## config.mk

```make
export PLATFORM = asap7
export DESIGN_NAME = param_seq_alu
export DESIGN_NICKNAME = d
export VERILOG_FILES = /design/src/rtl/param_seq_alu.sv
export SDC_FILE = /design/constraint.sdc
export NUM_CORES = 1
export LEC_CHECK = 0
export BUFFER_PORTS_ARGS = -buffer_cell BUFx2_ASAP7_75t_R
export CAP_MARGIN = 0
export CORE_MARGIN = 0.5
export CORE_UTILIZATION = 50
export CORNER = BC
export CTS_CLUSTER_DIAMETER = 5
export CTS_CLUSTER_SIZE = 40
export DETAILED_ROUTE_END_ITERATION = 8
export PLACE_DENSITY_LB_ADDON = 0.12
export SLEW_MARGIN = 20
export SYNTH_ARGS = -nofsm -noshare
export SYNTH_HDL_FRONTEND = slang
export SYNTH_SLANG_ARGS = --single-unit
```

## constraint.sdc

```tcl
# times in ps, capacitances in fF
create_clock -name clk -period 417 [get_ports clk]
set_input_delay 41.7 -clock clk [delete_from_list [all_inputs] [get_ports clk]]
set_output_delay 41.7 -clock clk [all_outputs]
set_load 10 [all_outputs]
```

## src/rtl/param_seq_alu.sv

```systemverilog
// Registered WIDTH-bit ALU with a valid/ready handshake on both sides.
// MUL (shift-add) and DIV (restoring) run iteratively; everything else completes in one cycle.
module param_seq_alu #(
  parameter int unsigned WIDTH = 8
) (
  input  logic             clk,
  input  logic             rst_n,
  input  logic             in_valid,
  output logic             in_ready,
  input  logic [3:0]       op,
  input  logic [WIDTH-1:0] a,
  input  logic [WIDTH-1:0] b,
  output logic             out_valid,
  input  logic             out_ready,
  output logic [WIDTH-1:0] result,
  output logic [WIDTH-1:0] result_hi,
  output logic [4:0]       flags
);

  localparam int unsigned CW = $clog2(WIDTH + 1);

  localparam logic [3:0] OP_ADD = 4'h0, OP_SUB = 4'h1, OP_MUL = 4'h2, OP_DIV = 4'h3;
  localparam logic [3:0] OP_ROL = 4'h4, OP_ROR = 4'h5, OP_PENC = 4'h6, OP_GRAY = 4'h7;
  localparam logic [3:0] OP_ADC = 4'h8, OP_PAR = 4'h9, OP_AND = 4'hA, OP_OR = 4'hB;
  localparam logic [3:0] OP_NOT = 4'hC, OP_XOR = 4'hD, OP_GT = 4'hE, OP_EQ = 4'hF;

  typedef enum logic [1:0] {S_IDLE, S_BUSY, S_DONE} state_t;

  state_t           r_state;
  logic             r_is_mul;
  logic [WIDTH-1:0] r_opnd;
  logic [WIDTH-1:0] r_hi;
  logic [WIDTH-1:0] r_lo;
  logic [CW-1:0]    r_cnt;
  logic             r_carry;
  logic             r_out_valid;
  logic [WIDTH-1:0] r_result;
  logic [WIDTH-1:0] r_result_hi;
  logic [4:0]       r_flags;

  logic             w_cin;
  logic [WIDTH:0]   w_add;
  logic [WIDTH:0]   w_sub;
  logic [WIDTH-1:0] w_res;
  logic [WIDTH-1:0] w_hi;
  logic             w_c;
  logic             w_v;
  logic             w_e;
  logic             w_cupd;
  logic             w_go_busy;
  logic [4:0]       w_flags;

  logic [WIDTH:0]   w_msum;
  logic [WIDTH:0]   w_rshift;
  logic [WIDTH-1:0] w_rdiff;
  logic             w_qbit;
  logic [WIDTH-1:0] w_nhi;
  logic [WIDTH-1:0] w_nlo;
  logic             w_nz;

  assign in_ready  = (r_state == S_IDLE);
  assign out_valid = r_out_valid;
  assign result    = r_result;
  assign result_hi = r_result_hi;
  assign flags     = r_flags;

  assign w_cin = (op == OP_ADC) & r_carry;
  assign w_add = {1'b0, a} + {1'b0, b} + {{WIDTH{1'b0}}, w_cin};
  assign w_sub = {1'b0, a} - {1'b0, b};

  // Single-cycle datapath, evaluated on the live inputs during the accept cycle
  always_comb begin
    w_res     = '0;
    w_hi      = '0;
    w_c       = 1'b0;
    w_v       = 1'b0;
    w_e       = 1'b0;
    w_cupd    = 1'b0;
    w_go_busy = 1'b0;
    case (op)
      OP_ADD, OP_ADC: begin
        w_res  = w_add[WIDTH-1:0];
        w_c    = w_add[WIDTH];
        w_v    = (a[WIDTH-1] == b[WIDTH-1]) && (w_add[WIDTH-1] != a[WIDTH-1]);
        w_cupd = 1'b1;
      end
      OP_SUB: begin
        w_res  = w_sub[WIDTH-1:0];
        w_c    = w_sub[WIDTH];
        w_v    = (a[WIDTH-1] != b[WIDTH-1]) && (w_sub[WIDTH-1] != a[WIDTH-1]);
        w_cupd = 1'b1;
      end
      OP_MUL:  w_go_busy = (b != '0);
      OP_DIV: begin
        if (b == '0) begin
          w_hi = a;
          w_e  = 1'b1;
        end else begin
          w_go_busy = 1'b1;
        end
      end
      OP_ROL:  w_res = {a[WIDTH-2:0], a[WIDTH-1]};
      OP_ROR:  w_res = {a[0], a[WIDTH-1:1]};
      OP_PENC: begin
        if (a == '0) begin
          w_res = '1;
          w_e   = 1'b1;
        end else begin
          for (int i = 0; i < int'(WIDTH); i++) begin
            if (a[i]) w_res = WIDTH'(i);
          end
        end
      end
      OP_GRAY: w_res = a ^ (a >> 1);
      OP_PAR:  w_res = {{(WIDTH-1){1'b0}}, ~(^a)};
      OP_AND:  w_res = a & b;
      OP_OR:   w_res = a | b;
      OP_NOT:  w_res = ~a;
      OP_XOR:  w_res = a ^ b;
      OP_GT:   w_res = {{(WIDTH-1){1'b0}}, (a > b)};
      OP_EQ:   w_res = {{(WIDTH-1){1'b0}}, (a == b)};
      default: w_res = '0;
    endcase
    w_flags = {(w_res == '0), w_c, w_res[WIDTH-1], w_v, w_e};
  end

  // One shift-add or restoring-divide step on {r_hi, r_lo}
  assign w_msum   = {1'b0, r_hi} + (r_lo[0] ? {1'b0, r_opnd} : '0);
  assign w_rshift = {r_hi, r_lo[WIDTH-1]};
  assign w_qbit   = (w_rshift >= {1'b0, r_opnd});
  assign w_rdiff  = w_rshift[WIDTH-1:0] - r_opnd;

  always_comb begin
    w_nhi = '0;
    w_nlo = '0;
    if (r_is_mul) begin
      {w_nhi, w_nlo} = {w_msum, r_lo[WIDTH-1:1]};
      w_nz = ({w_nhi, w_nlo} == '0);
    end else begin
      w_nhi = w_qbit ? w_rdiff : w_rshift[WIDTH-1:0];
      w_nlo = {r_lo[WIDTH-2:0], w_qbit};
      w_nz  = (w_nlo == '0);
    end
  end

  always_ff @(posedge clk or negedge rst_n) begin
    if (!rst_n) begin
      r_state     <= S_IDLE;
      r_is_mul    <= 1'b0;
      r_opnd      <= '0;
      r_hi        <= '0;
      r_lo        <= '0;
      r_cnt       <= '0;
      r_carry     <= 1'b0;
      r_out_valid <= 1'b0;
      r_result    <= '0;
      r_result_hi <= '0;
      r_flags     <= '0;
    end else begin
      case (r_state)
        S_IDLE: begin
          if (in_valid) begin
            r_is_mul <= (op == OP_MUL);
            r_opnd   <= (op == OP_MUL) ? a : b;
            r_hi     <= '0;
            r_lo     <= (op == OP_MUL) ? b : a;
            r_cnt    <= '0;
            if (w_go_busy) begin
              r_state <= S_BUSY;
            end else begin
              r_state     <= S_DONE;
              r_out_valid <= 1'b1;
              r_result    <= w_res;
              r_result_hi <= w_hi;
              r_flags     <= w_flags;
              if (w_cupd) r_carry <= w_c;
            end
          end
        end
        S_BUSY: begin
          r_hi  <= w_nhi;
          r_lo  <= w_nlo;
          r_cnt <= r_cnt + CW'(1);
          // The last step's values go straight to the outputs
          if (r_cnt == CW'(WIDTH - 1)) begin
            r_state     <= S_DONE;
            r_out_valid <= 1'b1;
            r_result    <= w_nlo;
            r_result_hi <= w_nhi;
            r_flags     <= {w_nz, 1'b0, w_nlo[WIDTH-1], 1'b0, 1'b0};
          end
        end
        S_DONE: begin
          if (out_ready) begin
            r_state     <= S_IDLE;
            r_out_valid <= 1'b0;
          end
        end
        default: r_state <= S_IDLE;
      endcase
    end
  end

endmodule

```

# --- Word-level counts from Yosys, hierarchy flattened ---
# Cells that the tools add are included.
totals:
  register_bits: 54
  out_inout_bits: 23
  wordCells: 129
op_classes:
  add_sub_neg: 6
  order_cmp: 2
  eq_ne: 27
  n_mux: 54
  bitwise: 8
  n_reduce_logical: 21
op_table:
  columns: ["op", "count"]
  rows:
  - ["8-bit 2-to-1 mux", 23]
  - ["8-bit case mux with 13 select lines", 1]
  - ["8-bit case mux with 2 select lines", 4]
  - ["4-bit equality test (second input constant)", 8]
  - ["8-bit zero test", 4]
  - ["4-bit by 3-bit equality test with 1-bit output (second input constant)", 5]
  - ["8-bit by 8-bit adder with 9-bit output", 2]
  - ["16-bit zero test", 1]
  - ["5-bit 2-to-1 mux", 3]
  - ["1-bit 2-to-1 mux", 10]
  - ["5-bit case mux with 2 select lines", 1]
  - ["9-bit by 1-bit adder with 9-bit output", 1]
  - ["9-bit by 8-bit >= comparator with 1-bit output", 1]
  - ["8-bit by 8-bit subtractor with 9-bit output", 1]
  - ["8-bit AND", 1]
  - ["4-bit by 2-bit equality test with 1-bit output (second input constant)", 2]
  - ["8-bit equality test", 1]
  - ["8-bit greater-than comparator", 1]
  - ["2-bit 2-to-1 mux", 4]
  - ["2-bit != test (second input constant)", 4]
  - ["8-bit NOT", 1]
  - ["8-bit OR", 1]
  - ["1-bit case mux with 2 select lines", 4]
  - ["4-bit case mux with 2 select lines", 1]
  - ["other kinds (27)", 33]

# --- Depth between registers and ports, before layout ---
# Gate-level depths: netlist (run 1).
depth:
  ltp_word: 13
  mapped_depth: 16
  mapped_depth_nobuf: 15

# --- Worst setup path before layout (run 1) ---
# No wires, ideal clock.
synth_timing:
  kind: "register to register"
  start: "register r_lo[0]"
  end: "register r_flags[4] (netlist: flags[4])"
  setup_time_ps: 5.2
  arrival_time_ps: 362.5
  required_time_ps: 411.8
  slack_ps: 49.3
  path_stages_with_launch: 17
  n_path_buf: 2
  period_less_slack_ps: 367.7
  path_cell_list: "DFFASRHQNx1 -> BUFx2 -> BUFx2 -> OR2x2 -> FAx1 -> AO21x1 -> AOI211x1 -> FAx1 -> INVx1 -> OA21x2 -> OA21x2 -> OA21x2 -> XNOR2x2 -> NOR2x1 -> AO32x1 -> AO21x1 -> AO21x2"
synth_between:
  elab_chain_len: 6
synth_rtl:
  columns: ["item", "line", "rtl"]
  rows:
  - ["from (decl)", "33", "logic [WIDTH-1:0] r_lo;"]
  - ["from (signal assigned)", "166", "r_lo <= (op == OP_MUL) ? b : a;"]
  - ["from (signal assigned)", "182", "r_lo <= w_nlo;"]
  - ["8-bit 2-to-1 mux", "128", "assign w_msum = {1'b0, r_hi} + (r_lo[0] ? {1'b0, r_opnd} : '0);"]
  - ["8-bit by 8-bit adder with 9-bit output", "128", null]
  - ["16-bit zero test", "138", "w_nz = ({w_nhi, w_nlo} == '0);"]
  - ["1-bit 2-to-1 mux (*)", "136", "if (r_is_mul) begin"]
  - ["5-bit 2-to-1 mux (*)", "185", "if (r_cnt == CW'(WIDTH - 1)) begin"]
  - ["5-bit case mux with 2 select lines (*)", "160", "case (r_state)"]
  - ["to (signal assigned)", "175", "r_flags <= w_flags;"]
  - ["to (signal assigned)", "190", "r_flags <= {w_nz, 1'b0, w_nlo[WIDTH-1], 1'b0, 1'b0};"]
  - ["to (decl)", "39", "logic [4:0] r_flags;"]
# Every way passes the cells marked *; elsewhere a longest branch is shown, timed or not. The select of a mux whose other input is x is not followed.
# A chain may end at the register's enable or synchronous reset.

# --- Worst setup path in the final report (run 1) ---
layout_timing:
  start: "register r_opnd[0]"
  end: "register r_result_hi[3] (netlist: result_hi[3])"
layout_between:
  elab_chain_len: 5
layout_rtl:
  columns: ["item", "line", "rtl"]
  rows:
  - ["from (decl)", "31", "logic [WIDTH-1:0] r_opnd;"]
  - ["from (signal assigned)", "164", "r_opnd <= (op == OP_MUL) ? a : b;"]
  - ["8-bit subtractor, or another cell as far along", "131", "assign w_rdiff = w_rshift[WIDTH-1:0] - r_opnd;"]
  - ["8-bit 2-to-1 mux / 8-bit by 8-bit adder with 9-bit output (equally long branches)", "140, 128", null]
  - ["8-bit 2-to-1 mux (*)", "136", null]
  - ["8-bit 2-to-1 mux (*)", "185", null]
  - ["8-bit case mux with 2 select lines (*)", "160", null]
  - ["to (signal assigned)", "174", "r_result_hi <= w_hi;"]
  - ["to (signal assigned)", "189", "r_result_hi <= w_nhi;"]
  - ["to (decl)", "38", "logic [WIDTH-1:0] r_result_hi;"]
# Marks and branches as above.

==> results of run 1 <==
[logic make-up (layout without fill, tap and decap cells)]
logic type               after synthesis  in the layout
adder cells (fa/ha/maj)               25             25
AND/OR/NAND/NOR                      209            209
buffers and inverters                142            139
XOR/XNOR                              40             40
AO/OA/AOI/OAI                        219            219
flip-flops                            53             53
other                                  1             53
[path summary, 6_finish.rpt]
kind	start	end	slack (ps)	depth (start not counted)
min in group asynchronous	rst_n	r_opnd[5]	15	1
max reg2reg	r_opnd[0]	result_hi[3]	46	15
min reg2reg	result_hi[7]	result_hi[7]	39	1
max in group asynchronous	rst_n	flags[1]	343	1
min	out_ready	r_state[1]	11	3
max	r_opnd[0]	result_hi[3]	46	15
[worst reg2reg max path: cells and delay by family (launching register included)]
| kind | cells | stage delay (ps) |
|---|---|---|
| AO/OA/AOI/OAI | 4 | 83 |
| XOR/XNOR | 1 | 24 |
| adder cells (fa/ha/maj) | 5 | 119 |
| buffers and inverters | 2 | 25 |
| flip-flops | 1 | 50 |
| AND/OR/NAND/NOR | 3 | 56 |
[sequential cells by signal, indices dropped and copies added, names as in the netlist, 2 cells and up]
| name | flops |
|---|---|
| r_hi | 8 |
| r_lo | 8 |
| r_opnd | 8 |
| result_hi | 8 |
| result | 7 |
| flags | 5 |
| r_cnt | 4 |
| r_state | 2 |
[routing by layer]
metal / GRT usage, % / share of wire [%] / vias up
M1: - / - / 2448
M2: 30.98 / 38 / 3849
M3: 27.39 / 51 / 472
M4: 1.787 / 9.2 / 31
M5: 1.840 / 1.2 / 0
M6: 0 / 0 / 0
M7: 0 / 0 / -
[metrics by stage]
step	hold slack [ps]	power [mW]	instance area (um^2)	utilization [%]	std cells
5_1_grt	9.326	1.359	88.37	54.18	832
3_5_place_dp	38.33	1.212	87.52	53.67	824
2_1_floorplan	24.80	1.111	85.77	-	741
3_3_place_gp	38.22	1.206	87.52	53.67	824
6_report	10.85	1.317	88.37	54.18	832
4_1_cts	9.187	1.316	88.37	54.18	832
[cell usage in the layout (no fill, tap or decap), types with 20 or more instances in the layout]
| cell | instances |
|---|---|
| AOI21x1 | 27 |
| OA21x2 | 23 |
| AO21x1 | 64 |
| BUFx2 | 46 |
| AND3x1 | 24 |
| DFFASRHQNx1 | 53 |
| INVx1 | 78 |
| AND2x2 | 42 |
| NOR2x1 | 22 |
| TIEHIx1 | 53 |
| AO221x1 | 20 |
| OA211x2 | 27 |
| XNOR2x2 | 31 |
| NAND2x1 | 46 |
[power groups by stage]
stage                     combinational [mW]  sequential [mW]  clock (mW)
after floorplan                        0.762            0.349           0
after global placement                 0.816            0.390           0
after detailed placement               0.821            0.391           0
after CTS                              0.822            0.385       0.109
after global routing                   0.853            0.392       0.114
final                                  0.824            0.385       0.107
[area by class of cell]
cell class	count	area (um^2)	share of cell area, %
Clock buffer	6	0.6853	0.7754
Tie cell	53	2.318	2.623
Clock inverter	2	0.1604	0.1815
Multi-Input combinational cell	493	55.08	62.33
Inverter	81	3.587	4.059
Sequential cell	53	20.09	22.74
Tap cell	94	2.741	3.102
Timing Repair Buffer	50	3.703	4.191
==> metrics.yaml, run 1 <==
wl_m3_mm: 1.038
vias: 6800
crit_fanout: 9
ant_nets: 0
synthSimpleGateAreaFrac_pct: 23.00
cp.required_ps: 448
yosysMostFrequentCell: "INVx1"
ys_warn_count: 1
clkSinkCount: 53
path_cells: "INVx1, AND2x2, FAx1, INVx1, MAJx2, MAJx2, FAx1, MAJx2, AO221x1, AO21x1, AND2x2, XNOR2x2, AO21x1, AND3x1, AOI21x1"
yosys.cell_types.count: 44
grt_setup_unrepaired: "false"
totalWireLength_mm: 2.021
crit_type: "register to register"
internal-power_uw: 676.5
hold_violations: 0
synth_common_cells: "INVx1 (78), AO21x1 (64), DFFASRHQNx1 (53)"
final_nets: 770
synthFlopType: "DFFASRHQNx1"
netlist_instances: 689
cts_tree: "built"
ctsHoldBuffers: 0
area_growth_syn_to_layout_pct: 5.832
status: "completed"
hp-class: "primary input to register"
synth_comb_area_leader: "compound AO/OA/AOI/OAI gates"
start_kind: "register"
die_h_um: 13.92
netlist_area_um2: 83.50
fillers: 932
async_flop_share_pct: 100.0
relSlewSlack_pct: 31.54
synthXorXnorAreaFrac_pct: 7.683
synth_top_area_share_pct: 24.06
grt_pass1_wl_mm: 3.156
dieWidth_um: 13.92
power_switching_uw: 640.5
synth_top_area_cell: "DFFASRHQNx1"
drive_gt1_share_pct: 33.06
grt_pass1_vias: 5995
antennaDiodeCount: 0
setup_ws_ps: 46.13
start_util_pct: 51.20
synth.top_cells.by_area: "DFFASRHQNx1 (24%), AO21x1 (6.7%), XNOR2x2 (6.0%)"
firstDrtPassIters: 4
crit_top_cell: "MAJx2"
ctsRootBufferMaster: "BUFx4"
port_buffers: 46
p_clk_share_pct: 8.1
dp_slack_ps: 49.51
grt_remaining_overflow: 0
swShare_pct: 48.63
ys_ff_latch: 53
core_area_um2: 163.1
max_cap_viol_count: 0
skew_ps: 3.569
io_pins: 47
wl_m2_um: 771
clock_path_buffers: 2
synth_compound_area_share_pct: 30.57
routabilityCongestion: 0.5955
syn_area_per_cell_um2: 0.1212
yosys.area_share.adder_pct: 4.715
slowest_stage: "DFFASRHQNx1"
path_buf_inv: 2
drt_iter0_drc: 236
worstSkewPairLatency_ps: 46
finalSetupTns_ps: 0
setup_viol: 0
post-cts-setup-buffers: 0
via_per_inst: 8.173
route.m4.wl_um: 186
leakagePower_nw: 51.71
period_share_pct: 88.94
comb_power_share_pct: 62.6
p_seq_share_pct: 29.3
path_clk_slew_ps: 23
drv_slew: 0
cts_resized: 0
power_density_nw_per_um2: 14900
grt_max_degree: 54
tightest_slew_ps: 219.1
period_needed_ps: 370.9
ir_worst_vdd_v: 0.003589
max_freq_ghz: 2.696
critPathArrivalTime_ps: 402
crit_family: "adder cells"
routedWlPerCell_um: 2.429
numCtsBuffers: 5
grt.total_usage_pct: 12.86
rows: 47
htree_levels: 2
crit_path_max_incr_delay_ps: 50
endpoint_kind: "register"
seq_area_frac_synth_pct: 24.06
dp_hpwl_mm: 1.531
fp.dieArea_um2: 193.8
drc: 0
Power figures use the tool's default switching activity.
==> run 2, diff against run 1 <==
==> constraint.sdc (replaced) <==
# times in ps, capacitances in fF
create_clock -name clk -period 417 [get_ports clk]
set_input_delay 0 -clock clk [delete_from_list [all_inputs] [get_ports clk]]
set_output_delay 0 -clock clk [all_outputs]
set_load 10 [all_outputs]
==> run 2 against run 1 <==
  * Core utilization up 0.56 points
  * Sequential share of layout area down 0.23 points
  * Critical endpoint unchanged
  * Register-to-register slack hardly changed
  * Setup slack lost 0.90 ps
  * Global-route usage grew 0.067 points
  * Fmax shrank 0.24%
  * Non-clock buffer count increased by 14
  * Largest cell class unchanged
  * Final cell count grew 1.7%
==> metrics.yaml, run 2 (synthesized netlist as in run 1, its figures left out) <==
via_per_inst: 8.186
start_kind: "register"
hold_violations: 0
drive_gt1_share_pct: 34.31
p_clk_share_pct: 7.6
grt_pass1_vias: 6099
firstDrtPassIters: 4
numCtsBuffers: 5
relSlewSlack_pct: 42.53
internal-power_uw: 673.8
p_seq_share_pct: 29.3
final_nets: 784
drt_iter0_drc: 246
tightest_slew_ps: 183.9
drv_slew: 0
area_growth_syn_to_layout_pct: 6.932
ctsRootBufferMaster: "BUFx4"
grt_max_degree: 52
rows: 47
port_buffers: 46
ir_worst_vdd_v: 0.003339
worstSkewPairLatency_ps: 46
clock_path_buffers: 2
grt_remaining_overflow: 0
routabilityCongestion: 0.5835
clkSinkCount: 53
reg2regPathDepth: 15
layout_commonest_cell: "INVx1"
finalSetupTns_ps: 0
ctsHoldBuffers: 13
dieWidth_um: 13.92
ant_nets: 0
hp-class: "primary input to asynchronous set/reset pin"
swShare_pct: 48.80
routedWlPerCell_um: 2.424
endpoint_kind: "register"
fp.dieArea_um2: 193.8
comb_power_share_pct: 63.1
antennaDiodeCount: 0
cp.required_ps: 449
critPathArrivalTime_ps: 403
path_clk_slew_ps: 22
start_util_pct: 51.20
crit_type: "register to register"
leakagePower_nw: 52.23
max_cap_viol_count: 0
core_area_um2: 163.1
io_pins: 47
totalWireLength_mm: 2.051
htree_levels: 2
skew_ps: 3.075
dp_hpwl_mm: 1.535
post-cts-setup-buffers: 0
vias: 6925
grt_pass1_wl_mm: 3.181
status: "completed"
layout_common_cells: "INVx1 (78), AO21x1 (64), BUFx2 (62), DFFASRHQNx1 (53), TIEHIx1 (53)"
finalPower_mw: 1.316
die_h_um: 13.92
setup_viol: 0
design_area_um2: 89.29
crit_fanout: 9
period_needed_ps: 371.8
drc: 0
place_area_um2: 87.52
cts_tree: "built"
period_share_pct: 89.15
max_freq_ghz: 2.690
power_switching_uw: 642.2
power_density_nw_per_um2: 14740
grt.total_usage_pct: 12.93
grt_setup_unrepaired: "false"
cts_resized: 0
==> run 2: cell count changes in the layout (fill, tap and decap cells not counted) <==
cell   previous run  this run
BUFx2            46        62
INVx3             1         0
BUFx8             1         0
==> run 2: worst max-delay path, cell delays in order (launching register included) <==
cell	delay [ps]
DFFASRHQNx1	51
INVx1	13
AND2x2	19
FAx1	24
INVx1	12
MAJx2	22
MAJx2	23
FAx1	25
MAJx2	24
AO221x1	22
AO21x1	34
AND2x2	20
XNOR2x2	24
AO21x1	18
AND3x1	15
AOI21x1	9
==> run 2: cell type report <==
type                       instances  area, um^2
timing repair buffer              64       4.724
tie                               53       2.318
clock buffer                       7      0.6561
tap                               94       2.741
inverter                          81       3.587
sequential                        53       20.09
fill                             943       73.80
multi-input combinational        493       55.08
clock inverter                     1     0.08748
==> run 2: worst paths after layout <==
check / startpoint / to / slack (ps)
setup / recovery: r_opnd[0] / result_hi[3] / 45
hold / removal: rst_n / r_opnd[4] / 0.9
setup reg to reg: r_opnd[0] / result_hi[3] / 45
hold reg to reg: result_hi[7] / result_hi[7] / 39
max in group asynchronous: rst_n / r_hi[2] / 356
min in group clk: b[0] / r_opnd[0] / 4
==> run 2: routing by layer <==
metal / vias up / wire (um) / GRT usage [%]
M6: 0 / 0 / 0
M3: 558 / 1062 / 27.52
M1: 2477 / - / -
M5: 0 / 26 / 1.733
M4: 43 / 226 / 2.013
M7: - / 0 / 0
M2: 3847 / 735 / 31.05
==> run 2: power by group through the flow <==
stage                     clock network [mW]  logic (mW)  registers [mW]
after floorplan                            0       0.762           0.349
after global placement                     0       0.816           0.390
after detailed placement                   0       0.822           0.392
after CTS                              0.101       0.828           0.386
after global routing                   0.106       0.858           0.392
final                                 0.0998       0.831           0.386
==> run 2: metrics by stage <==
| stage | utilization, % | cells | setup WS (ps) | hold slack, ps |
|---|---|---|---|---|
| final | 54.75 | 846 | 45.23 | 0.9009 |
| after global routing | 54.75 | 846 | 34.54 | 2.431 |
| after global placement | 53.67 | 824 | 54.90 | 19.29 |
| after CTS | 54.70 | 845 | 46.10 | 0.01504 |
| after floorplan | - | 741 | 49.34 | -16.90 |
| after detailed placement | 53.67 | 824 | 50.13 | 19.77 |
==> run 3, diff against run 2 <==
- BUFFER_PORTS_ARGS: -buffer_cell BUFx2_ASAP7_75t_R -> not set
- DONT_BUFFER_PORTS: not set -> 1
- HOLD_SLACK_MARGIN: not set -> 6.0
==> run 3 against run 2 <==
  * Core utilization rose by 1.6 points
  * Via count increased by 2.0%
  * Hold slack improved by 7.0 ps
  * Count of clock-buffer cells in the layout decreased by 1
  * Largest cell class unchanged
  * First-iteration DRC count shrank 9.3%
  * Setup slack lost 23 ps
  * Highest routed layer unchanged
  * Die area unchanged
  * Sequential power is essentially flat
  * Flip-flop and latch count did not move
  * Non-clock buffer count rose by 33
  * Clock power increased by 14%
  * Critical endpoint is now result_hi[1]
  * Clock skew up 0.63 ps
==> metrics.yaml, run 3 (synthesized netlist as in run 1, its figures left out) <==
status: "completed"
rows: 47
swShare_pct: 47.91
r2r_slack_ps: 22
max_cap_viol_count: 0
grt_pass1_vias: 6297
setup_viol: 0
crit_top_cell: "MAJx2"
drive_gt1_share_pct: 37.07
internal-power_uw: 689.6
core_area_um2: 163.1
layout_common_cells: "BUFx2 (92), INVx1 (78), AO21x1 (64), DFFASRHQNx1 (53), TIEHIx1 (53)"
clkSinkCount: 53
final_nets: 817
min_to: "result[1]"
grt_pass1_wl_mm: 3.384
max_freq_ghz: 2.533
routedWlPerCell_um: 2.509
r2r-end: "result_hi[1]"
design_area_um2: 91.85
layout_commonest_cell: "BUFx2"
period_needed_ps: 394.7
wl_m2_um: 781
layout.cells.non_filler: 879
start_util_pct: 51.20
start_kind: "register"
totalWireLength_mm: 2.205
die_h_um: 13.92
whs_ps: 7.865
crit_type: "register to register"
hp-class: "primary input to register"
hold_violations: 0
ant_nets: 0
antennaDiodeCount: 0
io_pins: 47
comb_power_share_pct: 62.4
grt_max_degree: 31
finalSetupTns_ps: 0
top_layer: "M5"
slowest_stage: "DFFASRHQNx1"
dp_hpwl_mm: 1.526
hold_path.startpoint: "a[1]"
r2r-start: "r_opnd[0]"
cts_tree: "built"
vias: 7061
path_clk_slew_ps: 23
ctsRootBufferMaster: "BUFx4"
skew_ps: 3.704
port_buffers: 0
placed_cells: 779
crit_fanout: 9
area_growth_syn_to_layout_pct: 10.00
p_clk_share_pct: 8.6
worstSkewPairLatency_ps: 47
crit_path_max_incr_delay_ps: 51
grt_remaining_overflow: 0
dieWidth_um: 13.92
ir_worst_vdd_v: 0.003329
leakagePower_nw: 54.63
firstDrtPassIters: 4
htree_levels: 2
dp_slack_ps: 48.49
drv_slew: 0
routabilityCongestion: 0.5814
tightest_slew_ps: 147.3
finalPower_mw: 1.324
endpoint_kind: "register"
utilization_pct: 56.32
period_share_pct: 94.66
setup_ws_ps: 22.28
power_switching_uw: 634.3
fp.dieArea_um2: 193.8
path_buf_inv: 4
via_per_inst: 8.033
p_seq_share_pct: 29.0
place_area_um2: 84.26
drc: 0
cp.required_ps: 452
relSlewSlack_pct: 53.98
path_cells: "INVx1, AND2x2, FAx1, INVx1, MAJx2, MAJx2, FAx1, MAJx2, AO221x1, AO21x1, NAND2x1, OA211x2, AOI21x1, AO221x1, BUFx2, OA21x2, BUFx2"
wl_m3_mm: 1.116
grt_setup_unrepaired: "false"
drt_iter0_drc: 223
post-cts-setup-buffers: 0
numCtsBuffers: 5
reg2regPathDepth: 17
power_density_nw_per_um2: 14410
critPathArrivalTime_ps: 430
crit_family: "compound AO/OA/AOI/OAI gates"
hold_depth: 4
grt.total_usage_pct: 13.94
route.m4.wl_um: 254
clock_path_buffers: 2
## run 3: how the worst max path moves through the flow
stage / end / slack (ps) / cells past startpoint / start
final: result_hi[1] / 22 / 17 / r_opnd[0]
after global routing: result_hi[1] / 13 / 17 / r_opnd[0]
after CTS: result_hi[1] / 26 / 17 / r_opnd[0]
after detailed placement: result_hi[0] / 48 / 15 / r_opnd[0]
after global placement: result_hi[0] / 55 / 15 / r_opnd[0]
after floorplan: flags[4] / 49 / 16 / r_lo[0]
## run 3: layout make-up
class	count	area [um^2]
inverters	81	3.587
multi-input cells	493	55.08
clock buffers	6	0.7436
tie cells	53	2.318
repair buffers	97	7.144
well taps	94	2.741
clock inverters	2	0.1458
fillers	905	71.24
flip-flops and latches	53	20.09
## run 3: timing repair
item	4_1_cts	5_1_grt
hold buffers	92	0
endpoints found under the setup margin	0	0
resized for setup	0	0
endpoints found under the hold margin	101	0
## run 3: worst reg2reg max path, stage by stage, from the launching register on
cell	delay, ps
DFFASRHQNx1	51
INVx1	13
AND2x2	19
FAx1	24
INVx1	13
MAJx2	22
MAJx2	23
FAx1	25
MAJx2	24
AO221x1	22
AO21x1	35
NAND2x1	11
OA211x2	28
AOI21x1	12
AO221x1	21
BUFx2	13
OA21x2	15
BUFx2	13
## run 3: per-layer routing
| metal | track usage (%) | vias up |
|---|---|---|
| M2 | 33.29 | 3931 |
| M3 | 29.08 | 540 |
| M4 | 2.608 | 47 |
| M1 | - | 2543 |
| M5 | 2.504 | 0 |
| M7 | 0 | - |
| M6 | 0 | 0 |
## run 3: power groups by stage
| stage | sequential, mW | clock, mW | combinational (mW) |
|---|---|---|---|
| global placement | 0.389 | 0 | 0.750 |
| finish | 0.384 | 0.114 | 0.826 |
| CTS | 0.385 | 0.114 | 0.821 |
| detailed placement | 0.390 | 0 | 0.755 |
| global route | 0.392 | 0.119 | 0.854 |
| floorplan | 0.349 | 0 | 0.762 |
